$ cat config.mk
export PLATFORM = asap7
export DESIGN_NAME = csa_iter_mul_flat
export DESIGN_NICKNAME = d
export VERILOG_FILES = /design/src/rtl/csa_iter_mul_if.sv /design/src/rtl/csa_iter_mul.sv /design/src/flat_wrapper.sv
export SDC_FILE = /design/constraint.sdc
export NUM_CORES = 2
export LEC_CHECK = 0
export BUFFER_PORTS_ARGS = -buffer_cell BUFx2_ASAP7_75t_R
export CAP_MARGIN = 20
export CELL_PAD_IN_SITES_DETAIL_PLACEMENT = 0
export CELL_PAD_IN_SITES_GLOBAL_PLACEMENT = 1
export CORE_ASPECT_RATIO = 1.4
export CORE_MARGIN = 2.5
export CORE_UTILIZATION = 56
export CORNER = WC
export CTS_CLUSTER_DIAMETER = 5
export DETAILED_ROUTE_END_ITERATION = 8
export PLACE_DENSITY_LB_ADDON = 0.15
export SYNTH_ARGS = -nofsm -noshare
export SYNTH_HDL_FRONTEND = slang
export SYNTH_SLANG_ARGS = --single-unit
$ cat constraint.sdc
# times in ps, capacitances in fF
create_clock -name clk -period 2030 [get_ports clk]
set_input_delay 406 -clock clk [delete_from_list [all_inputs] [get_ports clk]]
set_output_delay 406 -clock clk [all_outputs]
set_load 1 [all_outputs]
$ cat src/rtl/csa_iter_mul_if.sv
// Request/response bundle for csa_iter_mul: operand handshake, flush, result handshake and busy.
interface csa_iter_mul_if #(
  parameter int XLEN  = 64,
  parameter int TAG_W = 5
);
  logic             in_valid;
  logic             in_ready;
  logic [1:0]       op;
  logic [XLEN-1:0]  a;
  logic [XLEN-1:0]  b;
  logic [TAG_W-1:0] tag_in;
  logic             kill;
  logic             out_valid;
  logic             out_ready;
  logic [XLEN-1:0]  result;
  logic [TAG_W-1:0] tag_out;
  logic             busy;

  modport master (
    output in_valid, op, a, b, tag_in, kill, out_ready,
    input  in_ready, out_valid, result, tag_out, busy
  );

  modport slave (
    input  in_valid, op, a, b, tag_in, kill, out_ready,
    output in_ready, out_valid, result, tag_out, busy
  );
endinterface

$ cat src/rtl/csa_iter_mul.sv
// csa_iter_mul: iterative RV64M MUL/MULH/MULHSU/MULHU, STEP bits per cycle into a carry-save accumulator.
// Optional MUL_EARLY_EXIT_EN: CALC ends as soon as the remaining multiplier bits are all zero.
module csa_iter_mul #(
  parameter int XLEN  = 64,
  parameter int STEP  = 2,
  parameter int TAG_W = 5
) (
  input logic           clk,
  input logic           rst_n,
  csa_iter_mul_if.slave bus
);
  localparam int PW    = 2 * XLEN;
  localparam int NCALC = XLEN / STEP;
  localparam int CNT_W = $clog2(NCALC + 1);

  // Operand load is done on the accept edge itself, so the first CALC cycle is T+1.
  typedef enum logic [1:0] {
    S_IDLE  = 2'd0,
    S_CALC  = 2'd1,
    S_FINAL = 2'd2,
    S_DONE  = 2'd3
  } state_t;

  state_t state_q, state_d, load_tgt_s;

  logic [PW-1:0]    mcand_q, sum_q, carry_q;
  logic [XLEN-1:0]  mplier_q, mplier_nx_s;
  logic [CNT_W-1:0] cnt_q;
  logic             neg_q;
  logic [1:0]       op_q;
  logic [TAG_W-1:0] tag_q, tag_out_q;
  logic [XLEN-1:0]  result_q, result_d;
  logic             out_valid_q, busy_q;

  logic             in_ready_s, accept_s, calc_exit_s;
  logic             sa_s, sb_s, neg_s;
  logic [XLEN-1:0]  a_abs_s, b_abs_s;
  logic [PW-1:0]    row_sum_s, row_carry_s, pp_s, tmp_s;
  logic [PW-1:0]    prod_s, prod_fix_s;
`ifdef MUL_EARLY_EXIT_EN
  logic             b_zero_s;
`endif

  function automatic logic [PW-1:0] csa_sum(input logic [PW-1:0] x, input logic [PW-1:0] y,
                                            input logic [PW-1:0] z);
    return x ^ y ^ z;
  endfunction

  function automatic logic [PW-1:0] csa_carry(input logic [PW-1:0] x, input logic [PW-1:0] y,
                                              input logic [PW-1:0] z);
    logic [PW-1:0] maj;
    maj = (x & y) | (x & z) | (y & z);
    return {maj[PW-2:0], 1'b0};
  endfunction

  assign in_ready_s = !bus.kill &&
                      ((state_q == S_IDLE) || ((state_q == S_DONE) && bus.out_ready));
  assign accept_s   = bus.in_valid && in_ready_s;

  // Sign/magnitude of the incoming operands; MUL treats both as unsigned.
  always_comb begin
    sa_s    = bus.a[XLEN-1] && ((bus.op == 2'b01) || (bus.op == 2'b10));
    sb_s    = bus.b[XLEN-1] && (bus.op == 2'b01);
    a_abs_s = sa_s ? -bus.a : bus.a;
    b_abs_s = sb_s ? -bus.b : bus.b;
    neg_s   = (sa_s ^ sb_s) && (bus.op != 2'b00);
  end

  // One CSA row: STEP chained 3:2 stages folding the partial products into sum/carry.
  always_comb begin
    row_sum_s   = sum_q;
    row_carry_s = carry_q;
    pp_s        = '0;
    tmp_s       = '0;
    for (int k = 0; k < STEP; k++) begin
      pp_s        = (mcand_q << k) & {PW{mplier_q[k]}};
      tmp_s       = csa_sum(row_sum_s, row_carry_s, pp_s);
      row_carry_s = csa_carry(row_sum_s, row_carry_s, pp_s);
      row_sum_s   = tmp_s;
    end
  end

  assign mplier_nx_s = mplier_q >> STEP;

`ifdef MUL_EARLY_EXIT_EN
  assign b_zero_s    = (b_abs_s == '0);
  assign calc_exit_s = (mplier_nx_s == '0) || (cnt_q == CNT_W'(1));
  assign load_tgt_s  = b_zero_s ? S_FINAL : S_CALC;
`else
  assign calc_exit_s = (cnt_q == CNT_W'(1));
  assign load_tgt_s  = S_CALC;
`endif

  // Final carry-propagate add, sign fix-up and half select.
  always_comb begin
    prod_s = sum_q + carry_q;
    if (neg_q) begin
      prod_fix_s = -prod_s;
    end else begin
      prod_fix_s = prod_s;
    end
    if (op_q == 2'b00) begin
      result_d = prod_fix_s[XLEN-1:0];
    end else begin
      result_d = prod_fix_s[PW-1:XLEN];
    end
  end

  always_comb begin
    state_d = state_q;
    if (bus.kill) begin
      state_d = S_IDLE;
    end else begin
      case (state_q)
        S_IDLE: begin
          if (accept_s) state_d = load_tgt_s;
          else          state_d = S_IDLE;
        end
        S_CALC: begin
          if (calc_exit_s) state_d = S_FINAL;
          else             state_d = S_CALC;
        end
        S_FINAL: state_d = S_DONE;
        S_DONE: begin
          if (accept_s)           state_d = load_tgt_s;
          else if (bus.out_ready) state_d = S_IDLE;
          else                    state_d = S_DONE;
        end
        default: state_d = S_IDLE;
      endcase
    end
  end

  always_ff @(posedge clk or negedge rst_n) begin
    if (!rst_n) state_q <= S_IDLE;
    else        state_q <= state_d;
  end

  // Operand capture, accumulation and registered outputs.
  always_ff @(posedge clk or negedge rst_n) begin
    if (!rst_n) begin
      mcand_q     <= '0;
      mplier_q    <= '0;
      sum_q       <= '0;
      carry_q     <= '0;
      cnt_q       <= '0;
      neg_q       <= 1'b0;
      op_q        <= 2'b00;
      tag_q       <= '0;
      result_q    <= '0;
      tag_out_q   <= '0;
      out_valid_q <= 1'b0;
      busy_q      <= 1'b0;
    end else begin
      if (accept_s) begin
        mcand_q  <= {{XLEN{1'b0}}, a_abs_s};
        mplier_q <= b_abs_s;
        sum_q    <= '0;
        carry_q  <= '0;
        cnt_q    <= CNT_W'(NCALC);
        neg_q    <= neg_s;
        op_q     <= bus.op;
        tag_q    <= bus.tag_in;
      end else if (state_q == S_CALC) begin
        mcand_q  <= mcand_q << STEP;
        mplier_q <= mplier_nx_s;
        sum_q    <= row_sum_s;
        carry_q  <= row_carry_s;
        cnt_q    <= cnt_q - CNT_W'(1);
      end
      if ((state_q == S_FINAL) && !bus.kill) begin
        result_q  <= result_d;
        tag_out_q <= tag_q;
      end
      out_valid_q <= (state_d == S_DONE);
      busy_q      <= (state_d != S_IDLE);
    end
  end

  assign bus.in_ready  = in_ready_s;
  assign bus.out_valid = out_valid_q;
  assign bus.result    = result_q;
  assign bus.tag_out   = tag_out_q;
  assign bus.busy      = busy_q;
endmodule
$ cat src/flat_wrapper.sv
// flat-port wrapper written by rule: the top's interface ports become plain ports
module csa_iter_mul_flat 
#(
  parameter int XLEN  = 64,
  parameter int STEP  = 2,
  parameter int TAG_W = 5
)
  (clk, rst_n, bus_in_valid, bus_op, bus_a, bus_b, bus_tag_in, bus_kill, bus_out_ready, bus_in_ready, bus_out_valid, bus_result, bus_tag_out, bus_busy);
  csa_iter_mul_if #(.XLEN(XLEN), .TAG_W(TAG_W)) bus_i ();
  input logic clk;
  input logic rst_n;
  input wire logic [$bits(bus_i.in_valid)-1:0] bus_in_valid;
  input wire logic [$bits(bus_i.op)-1:0] bus_op;
  input wire logic [$bits(bus_i.a)-1:0] bus_a;
  input wire logic [$bits(bus_i.b)-1:0] bus_b;
  input wire logic [$bits(bus_i.tag_in)-1:0] bus_tag_in;
  input wire logic [$bits(bus_i.kill)-1:0] bus_kill;
  input wire logic [$bits(bus_i.out_ready)-1:0] bus_out_ready;
  output wire logic [$bits(bus_i.in_ready)-1:0] bus_in_ready;
  output wire logic [$bits(bus_i.out_valid)-1:0] bus_out_valid;
  output wire logic [$bits(bus_i.result)-1:0] bus_result;
  output wire logic [$bits(bus_i.tag_out)-1:0] bus_tag_out;
  output wire logic [$bits(bus_i.busy)-1:0] bus_busy;
  assign bus_i.in_valid = bus_in_valid;
  assign bus_i.op = bus_op;
  assign bus_i.a = bus_a;
  assign bus_i.b = bus_b;
  assign bus_i.tag_in = bus_tag_in;
  assign bus_i.kill = bus_kill;
  assign bus_i.out_ready = bus_out_ready;
  assign bus_in_ready = bus_i.in_ready;
  assign bus_out_valid = bus_i.out_valid;
  assign bus_result = bus_i.result;
  assign bus_tag_out = bus_i.tag_out;
  assign bus_busy = bus_i.busy;
  csa_iter_mul #(.XLEN(XLEN), .STEP(STEP), .TAG_W(TAG_W)) u_core (.clk(clk), .rst_n(rst_n), .bus(bus_i));
endmodule
$ cat asap7_excerpts/config.mk
# Excerpt of asap7/config.mk
# A value set with ?= is a default, which the design's own settings replace.
export DONT_USE_CELLS          = *x1p*_ASAP7* *xp*_ASAP7*
export DONT_USE_CELLS          += SDF* ICG*
export IO_PLACER_H             ?= M4
export IO_PLACER_V             ?= M5
export PLACE_DENSITY ?= 0.60
export MIN_ROUTING_LAYER       ?= M2
export MIN_CLK_ROUTING_LAYER   ?= M4
export MAX_ROUTING_LAYER       ?= M7
$ cat asap7_excerpts/tech.lef
# Excerpt of asap7/lef/asap7_tech_1x_201209.lef
LAYER M1
  TYPE ROUTING ;
  DIRECTION VERTICAL ;
  PITCH 0.036 ;
  WIDTH 0.018 ;
END M1
LAYER M2
  TYPE ROUTING ;
  DIRECTION HORIZONTAL ;
  WIDTH 0.018 ;
  PITCH 0.045 0.036 ;
END M2
LAYER M3
  TYPE ROUTING ;
  DIRECTION VERTICAL ;
  PITCH 0.036 ;
  WIDTH 0.018 ;
END M3
LAYER M4
  TYPE ROUTING ;
  DIRECTION HORIZONTAL ;
  PITCH 0.048 ;
  WIDTH 0.024 ;
END M4
LAYER M5
  TYPE ROUTING ;
  DIRECTION VERTICAL ;
  PITCH 0.048 ;
  WIDTH 0.024 ;
END M5
LAYER M6
  TYPE ROUTING ;
  DIRECTION HORIZONTAL ;
  PITCH 0.064 ;
  WIDTH 0.032 ;
END M6
LAYER M7
  TYPE ROUTING ;
  DIRECTION VERTICAL ;
  PITCH 0.064 ;
  WIDTH 0.032 ;
  TYPE ROUTING ;
  DIRECTION VERTICAL ;
END M7
# Excerpt of asap7/lef/asap7sc7p5t_28_R_1x_220121a.lef
SITE asap7sc7p5t
  CLASS CORE ;
  SIZE 0.054 BY 0.270 ;
END asap7sc7p5t
$ cat asap7_excerpts/setRC.tcl
# Excerpt of asap7/setRC.tcl
# Resistance in kohm and capacitance in fF, per um of wire. Final timing uses extracted values instead.
set_layer_rc -layer M2 -resistance 4.62311E-02 -capacitance 1.84542E-01
set_layer_rc -layer M3 -resistance 3.63251E-02 -capacitance 1.53955E-01
set_layer_rc -layer M4 -resistance 2.03083E-02 -capacitance 1.89434E-01
set_layer_rc -layer M5 -resistance 1.93005E-02 -capacitance 1.71593E-01
set_layer_rc -layer M6 -resistance 1.18619E-02 -capacitance 1.76146E-01
set_layer_rc -layer M7 -resistance 1.25311E-02 -capacitance 1.47030E-01
set_wire_rc -signal -resistance 3.23151E-02 -capacitance 1.73323E-01
set_wire_rc -clock -resistance 5.13971E-02 -capacitance 1.44549E-01
$ cat asap7_excerpts/cells.lib
/* Excerpt of the cell library that the flow read, with its values unchanged. Cells: for some kinds
   of gate, the type with the most instances after synthesis. Some cells of the worst setup path
   after synthesis are included. Delay tables are given for some arcs of that path. Where several
   tables fit an arc's edges, the slowest sets its delay; tables that set no delay on this path are
   left out. Further tables are examples, with their first few index points only. All files have the
   units and conditions of the first. Everything else is left out. */
/* asap7/lib/NLDM/asap7sc7p5t_AO_RVT_SS_nldm_211120.lib.gz */
library (asap7sc7p5t_AO_RVT_SS_nldm_211120) {
  delay_model : table_lookup;
  capacitive_load_unit (1,ff);
  leakage_power_unit : "1pW";
  time_unit : "1ps";
  voltage_unit : "1V";
  nom_temperature : 100;
  nom_voltage : 0.63;
  operating_conditions (PVT_0P63V_100C) {
    process : 1;
    temperature : 100;
    voltage : 0.63;
  }
  lu_table_template (delay_template_7x7_x1) {
    variable_1 : input_net_transition;
    variable_2 : total_output_net_capacitance;
  }
  cell (AO21x1_ASAP7_75t_R) {
    area : 0.08748;
    leakage_power () {
      value : 1595.57;
    }
    pin (Y) {
      direction : output;
      function : "(A1 * A2) + (B)";
    }
    pin (A1) {
      direction : input;
      capacitance : 0.514506;
      rise_capacitance : 0.514506;
      fall_capacitance : 0.50706;
    }
    pin (A2) {
      direction : input;
      capacitance : 0.528252;
      rise_capacitance : 0.528014;
      fall_capacitance : 0.528252;
    }
    pin (B) {
      direction : input;
      capacitance : 0.529141;
      rise_capacitance : 0.525341;
      fall_capacitance : 0.529141;
    }
  }
  cell (AO32x1_ASAP7_75t_R) {
    area : 0.11664;
    pin (Y) {
      direction : output;
      function : "(A1 * A2 * A3) + (B1 * B2)";
      timing () {
        related_pin : "A3";
        timing_sense : positive_unate;
        timing_type : combinational;
        when : "(A1 * A2 * B1 * !B2)";
        cell_rise (delay_template_7x7_x1) {
          index_1 ("5, 10, 20, 40, 80, 160, 320");
          index_2 ("0.72, 1.44, 2.88, 5.76, 11.52, 23.04, 46.08");
          values ( \
            "33.3711, 39.2808, 49.5612, 68.5619, 105.628, 179.342, 326.521", \
            "34.5884, 40.4984, 50.7772, 69.7804, 106.848, 180.564, 327.741", \
            "36.7287, 42.633, 52.9088, 71.9249, 108.995, 182.714, 329.89", \
            "40.5242, 46.4387, 56.7447, 75.7345, 112.88, 186.613, 333.735", \
            "46.6712, 52.7477, 63.2249, 82.3337, 119.478, 193.188, 340.372", \
            "55.6351, 61.9372, 72.7572, 91.9875, 129.297, 203.032, 350.275", \
            "67.7465, 74.6689, 85.8185, 105.599, 142.882, 216.939, 364.268" \
          );
        }
      }
    }
    pin (A1) {
      direction : input;
      capacitance : 0.466978;
      rise_capacitance : 0.464106;
      fall_capacitance : 0.466978;
    }
    pin (A2) {
      direction : input;
      capacitance : 0.382854;
      rise_capacitance : 0.382854;
      fall_capacitance : 0.380172;
    }
    pin (A3) {
      direction : input;
      capacitance : 0.431154;
      rise_capacitance : 0.431154;
      fall_capacitance : 0.427334;
    }
    pin (B1) {
      direction : input;
      capacitance : 0.415392;
      rise_capacitance : 0.415392;
      fall_capacitance : 0.415157;
    }
    pin (B2) {
      direction : input;
      capacitance : 0.373094;
      rise_capacitance : 0.373094;
      fall_capacitance : 0.368904;
    }
  }
}
/* asap7/lib/NLDM/asap7sc7p5t_INVBUF_RVT_SS_nldm_220122.lib.gz */
library (asap7sc7p5t_INVBUF_RVT_SS_nldm_211120) {
  cell (BUFx2_ASAP7_75t_R) {
    area : 0.0729;
    leakage_power () {
      value : 1885.9;
    }
    pin (Y) {
      direction : output;
      function : "A";
    }
    pin (A) {
      direction : input;
      capacitance : 0.5065;
      rise_capacitance : 0.5065;
      fall_capacitance : 0.506375;
    }
  }
}
/* asap7/lib/NLDM/asap7sc7p5t_SEQ_RVT_SS_nldm_220123.lib */
library (asap7sc7p5t_SEQ_RVT_SS_nldm_220123) {
  power_lut_template (passive_power_template_7x1) {
    variable_1 : input_transition_time;
  }
  cell (DFFASRHQNx1_ASAP7_75t_R) {
    area : 0.37908;
    leakage_power () {
      value : 4004.39;
    }
    pin (QN) {
      direction : output;
      function : "IQN";
    }
    pin (CLK) {
      direction : input;
      capacitance : 0.433982;
      rise_capacitance : 0.433982;
      fall_capacitance : 0.433396;
      internal_power () {
        when : "(!D * !RESETN * !SETN * !QN)";
        rise_power (passive_power_template_7x1) {
          index_1 ("5, 10");
          values ( \
            "0.212268, 0.210696" \
          );
        }
      }
    }
    pin (D) {
      direction : input;
      capacitance : 0.527811;
      rise_capacitance : 0.527811;
      fall_capacitance : 0.521693;
    }
    pin (RESETN) {
      direction : input;
      capacitance : 0.704025;
      rise_capacitance : 0.704025;
      fall_capacitance : 0.701066;
    }
    pin (SETN) {
      direction : input;
      capacitance : 1.02641;
      rise_capacitance : 1.02641;
      fall_capacitance : 1.0259;
    }
    ff (IQN,IQNN) {
      clear : "!SETN";
      clocked_on : "CLK";
      next_state : "!D";
      preset : "!RESETN";
    }
  }
}
/* asap7/lib/NLDM/asap7sc7p5t_SIMPLE_RVT_SS_nldm_211120.lib.gz */
library (asap7sc7p5t_SIMPLE_RVT_SS_nldm_211120) {
  lu_table_template (delay_template_7x7_x1) {
    variable_1 : input_net_transition;
    variable_2 : total_output_net_capacitance;
  }
  cell (OR4x1_ASAP7_75t_R) {
    area : 0.10206;
    pin (Y) {
      direction : output;
      function : "(A) + (B) + (C) + (D)";
      timing () {
        related_pin : "D";
        timing_sense : positive_unate;
        timing_type : combinational;
        cell_fall (delay_template_7x7_x1) {
          index_1 ("5, 10, 20, 40, 80, 160, 320");
          index_2 ("0.72, 1.44, 2.88, 5.76, 11.52, 23.04, 46.08");
          values ( \
            "56.8821, 63.1783, 73.3117, 90.016, 119.582, 175.923, 287.422", \
            "57.9101, 64.2198, 74.318, 91.0416, 120.609, 176.954, 288.462", \
            "59.705, 66.0229, 76.118, 92.8381, 122.403, 178.752, 290.258", \
            "62.8918, 69.2171, 79.3043, 96.0238, 125.631, 181.93, 293.455", \
            "68.3739, 74.7798, 84.9038, 101.72, 131.353, 187.615, 299.114", \
            "75.2236, 81.9544, 92.5313, 109.861, 140.027, 196.596, 308.073", \
            "85.4376, 92.6479, 103.887, 121.816, 152.666, 209.758, 321.758" \
          );
        }
      }
    }
    pin (A) {
      direction : input;
      capacitance : 0.553988;
      rise_capacitance : 0.553988;
      fall_capacitance : 0.55117;
    }
    pin (B) {
      direction : input;
      capacitance : 0.50988;
      rise_capacitance : 0.503481;
      fall_capacitance : 0.50988;
    }
    pin (C) {
      direction : input;
      capacitance : 0.505853;
      rise_capacitance : 0.497947;
      fall_capacitance : 0.505853;
    }
    pin (D) {
      direction : input;
      capacitance : 0.524946;
      rise_capacitance : 0.515291;
      fall_capacitance : 0.524946;
    }
  }
}
* Cells and area after synthesis, for the excerpt's cell types
Instances and area:
- AO21x1 | count 567, area 49.601 µm²
- DFFASRHQNx1 | count 533, area 202.050 µm²
- BUFx2 | count 518, area 37.762 µm²
- AO32x1 | count 210, area 24.494 µm²
- OR4x1 | count 74, area 7.552 µm²
- other types (35) | count 4225, area 483.473 µm²
- total | count 6127, area 804.933 µm²

* Cell delays on the worst setup path before layout
OpenSTA, ideal clock, no wires.
Start of the path: path type input to register, input arrival 406.0 ps
Arcs:
- OR4x1 | pins D -> Y, transitions fall -> fall, input transition 0.0 ps, output load 2.31 fF, cell delay 68.3 ps, output arrival 474.3 ps
- OR3x1 | pins C -> Y, transitions fall -> fall, input transition 38.7 ps, output load 2.94 fF, cell delay 64.6 ps, output arrival 538.8 ps
- OR4x1 | pins B -> Y, transitions fall -> fall, input transition 40.5 ps, output load 3.48 fF, cell delay 80.3 ps, output arrival 619.1 ps
- OR4x1 | pins C -> Y, transitions fall -> fall, input transition 50.0 ps, output load 1.44 fF, cell delay 70.0 ps, output arrival 689.2 ps
- OR3x1 | pins C -> Y, transitions fall -> fall, input transition 30.3 ps, output load 1.98 fF, cell delay 57.1 ps, output arrival 746.2 ps
- OR3x1 | pins C -> Y, transitions fall -> fall, input transition 31.3 ps, output load 2.97 fF, cell delay 63.4 ps, output arrival 809.6 ps
- OR5x1 | pins E -> Y, transitions fall -> fall, input transition 40.7 ps, output load 3.00 fF, cell delay 95.9 ps, output arrival 905.6 ps
- OR4x1 | pins B -> Y, transitions fall -> fall, input transition 50.2 ps, output load 3.00 fF, cell delay 79.4 ps, output arrival 985.0 ps
- OR4x1 | pins C -> Y, transitions fall -> fall, input transition 45.5 ps, output load 3.54 fF, cell delay 83.3 ps, output arrival 1068.3 ps
- OR3x1 | pins C -> Y, transitions fall -> fall, input transition 50.6 ps, output load 4.57 fF, cell delay 75.3 ps, output arrival 1143.6 ps
- OR3x1 | pins B -> Y, transitions fall -> fall, input transition 56.0 ps, output load 4.15 fF, cell delay 74.6 ps, output arrival 1218.2 ps
- OR3x1 | pins C -> Y, transitions fall -> fall, input transition 52.2 ps, output load 1.07 fF, cell delay 54.5 ps, output arrival 1272.6 ps
- NAND3x1 | pins C -> Y, transitions fall -> rise, input transition 22.8 ps, output load 0.43 fF, cell delay 24.7 ps, output arrival 1297.4 ps
- AO32x1 | pins A3 -> Y, transitions rise -> rise, input transition 26.6 ps, output load 0.51 fF, cell delay 36.2 ps, output arrival 1333.6 ps
- BUFx2 | pins A -> Y, transitions rise -> rise, input transition 18.9 ps, output load 0.53 fF, cell delay 26.2 ps, output arrival 1359.7 ps
End of the path: arrival 1359.7 ps, data required time 1996.7 ps, setup slack 637.0 ps

==> impl_metrics.py <==
metrics = {
    "run_status": {
        "status": "finished clean",
    },
    "run": {
        "cap_violations": 0,
    },
    "pwr": {
        "p_int_uw": 904,
        "pwr-share-clk_pct": 34.2,
        "comb_power_share_pct": 44.0,
        "irDropWorstVdd_uv": 1320,
        "leakage_uw": 10.7,
        "seqPwrFrac_pct": 21.9,
        "switching_share_pct": 35.6,
        "p_switching_uw": 506,
        "p_per_area_nw_per_um2": 1630,
    },
    "clock_network": {
        "cts_tree": "built",
        "cts_resized": 0,
        "clk_latency_ps": 135,
        "clockBufferDepth": 3,
        "clk_pin_slew_ps": 18,
        "cts_buffers": 80,
        "cts.sinks": 533,
        "cts_root_buffer": "BUFx16f",
        "ctsHoldBuffers": 0,
        "htreeDepth": 3,
        "postCtsSetupRepairBufs": 0,
    },
    "synth": {
        "synth_seq_cells": 533,
        "ys_top_cells_by_count": "AO21x1, DFFASRHQNx1, BUFx2",
        "synthFlopType": "DFFASRHQNx1",
        "synth_cells": 6127,
        "synth_area_leader_cell": "DFFASRHQNx1",
        "synth_xor_area_share_pct": 14.7,
        "yosysSeqAreaShare_pct": 25.1,
        "synth_compound_area_share_pct": 23.9,
        "synth_fa_ha_area_share_pct": 6.37,
        "syn_area_per_cell_um2": 0.131,
        "ys_warn_count": 1,
        "yosysTopAreaCellShare_pct": 25.1,
        "synth_area_leaders": "DFFASRHQNx1, XNOR2x2, AO21x1",
        "synth.distinct_cells": 40,
        "synth_comb_area_leader": "simple AND/OR/NAND/NOR gates",
        "syn_area_um2": 805,
        "async_flop_share_pct": 100,
        "yosys.area_share.simple_pct": 23.9,
        "synth.most_common_cell": "AO21x1",
    },
    "die": {
        "pin_count": 212,
        "die_w_um": 37.0,
        "initial_utilization_pct": 56.5,
        "die_area_um2": 1850,
        "core_um2": 1420,
        "rows": 165,
        "die_h_um": 49.9,
    },
    "timing": {
        "setup_slack_ps": 679,
        "max_freq_ghz": 0.740,
        "worst_pin_slew_ps": 269,
        "rsz0062_at_grt": "false",
        "slew_headroom_pct": 16.0,
        "period_share_pct": 66.6,
        "min_period_ps": 1351,
        "hold_viol": 0,
        "skew_ps": 15.1,
        "drv_slew": 0,
        "setup_tns_ps": 0,
        "setup_viol": 0,
    },
    "place": {
        "place_inst": 6815,
        "place_hpwl_um": 17100,
        "place_ws_ps": 553,
        "routabilityCongestion": 0.671,
        "port_buffers": 211,
    },
    "final_layout": {
        "layout.cells.non_filler": 6963,
        "drive_gt1_share_pct": 36.4,
        "synthToLayoutAreaGrowth_pct": 8.11,
        "final_nets": 6750,
        "insertedDiodeCount": 0,
    },
    "hold_path": {
        "whs_path_depth": 1,
        "hold_class": "register to register",
    },
    "grt": {
        "grt.total_usage_pct": 13.6,
        "grt_pass1_vias": 54500,
        "grt_overflow": 0,
        "grt_pass1_wl_um": 31800,
        "grt_max_degree": 95,
    },
    "drt": {
        "wirelength_um": 21700,
        "drc_errors": 0,
        "num_vias": 61200,
        "wl_per_cell_um": 3.12,
        "antenna_left": 0,
        "first_pass_iters": 5,
        "vias_per_cell": 8.80,
        "drt_iter0_markers": 1656,
    },
    "critical_path": {
        "path_class": "input pin to register",
        "r2r_cells": 15,
        "cp_data_arrival_time_ps": 1442,
        "startpoint_type": "input pin",
        "required_ps": 2121,
        "cp_max_fo": 8,
        "endpoint_kind": "register",
    },
}
layout by cell type, fill, tap and decap left out, drive strengths merged, types with 11 or more instances in the layout:
master	n
AO21	567
DFFASRHQN	533
TIEHI	533
XNOR2	483
NOR2	423
BUF	369
AND2	309
OR2	285
INV	263
XOR2	253
AND4	247
OA21	233
NAND2	229
AND3	212
AO32	210
OR3	198
MAJ	195
OAI21	173
OA211	133
FA	126
OAI22	103
OR4	74
AOI21	66
AND5	58
AOI211	48
AO221	48
NAND3	25
AO211	24
OR5	19
CKINVDC	17
AO31	16
AOI22	16
NOR3	13
OA22	11
critical path: stages:
cell	delay, ps
BUFx2	31
OR4x1	72
OR3x1	68
OR4x1	86
OR4x1	74
OR3x1	60
OR3x1	66
OR5x1	102
OR4x1	85
OR4x1	90
OR3x1	84
OA21x2	54
AO21x1	44
AO21x1	40
XOR2x2	51
AO21x1	27
per-stage QoR:
stage / total power (uW) / util [%] / instance area [um^2] / hold WS (ps)
2_1_floorplan: 847 / - / 828 / 79.0
3_3_place_gp: 925 / 57.8 / 823 / 83.7
3_5_place_dp: 931 / 57.8 / 823 / 83.8
4_1_cts: 1420 / 61.1 / 870 / 84.0
5_1_grt: 1460 / 61.1 / 870 / 88.4
6_report: 1420 / 61.1 / 870 / 83.9
logic make-up (layout without fill, tap and decap cells):
logic type / after synthesis / after routing
fa+ha+maj: 321 / 321
compound gates: 1686 / 1686
other cells: 1 / 533
flops: 533 / 533
buf+inv: 758 / 649
xor+xnor: 736 / 736
simple gates: 2092 / 2092
metal layers:
| layer | wire (um) | vias to the layer above | track usage (%) |
|---|---|---|---|
| M4 | 2180 | 519 | 3.10 |
| M2 | 6900 | 34900 | 28.0 |
| M3 | 11400 | 4046 | 29.6 |
| M5 | 1220 | 12 | 5.04 |
| M7 | 28 | - | 0.0892 |
| M6 | 18 | 6 | 0.0638 |
| M1 | - | 21800 | - |
power groups by stage:
stage	Clock (uW)	Sequential (uW)	Combinational (uW)
5_1_grt	499	315	646
2_1_floorplan	0	292	555
6_report	485	310	624
4_1_cts	488	310	619
3_5_place_dp	0	313	617
3_3_place_gp	0	312	612
state kept, by name, indices dropped and copies added, names as in the netlist:
name	count
u_core.bus.tag_out	5
u_core.mplier_q	64
u_core.tag_q	5
u_core.bus.result	64
u_core.op_q	2
u_core.sum_q	128
u_core.bus.busy	1
u_core.mcand_q	128
u_core.cnt_q	6
u_core.bus.out_valid	1
u_core.neg_q	1
u_core.state_q	2
u_core.carry_q	126
path summary, 6_finish.rpt:
path	start	end	slack, ps
hold reg to reg	u_core.bus.result[50]	u_core.bus.result[50]	84
max in group asynchronous	rst_n	u_core.mplier_q[43]	1266
min in group asynchronous	rst_n	u_core.bus.tag_out[2]	277
hold / removal	u_core.bus.result[50]	u_core.bus.result[50]	84
setup reg to reg	u_core.sum_q[2]	u_core.bus.result[62]	751
setup / recovery	bus_b[0]	u_core.mplier_q[57]	679
layout make-up:
| cell class | count | area (um^2) |
|---|---|---|
| clock buffer | 106 | 38.5 |
| clock inverter | 42 | 8.43 |
| fill | 7926 | 554 |
| inverter | 238 | 10.5 |
| multi-input combinational | 4835 | 555 |
| sequential | 533 | 202 |
| tap | 413 | 12.0 |
| tie | 533 | 23.3 |
| timing repair buffer | 263 | 20.9 |
Power figures use the tool's default switching activity.
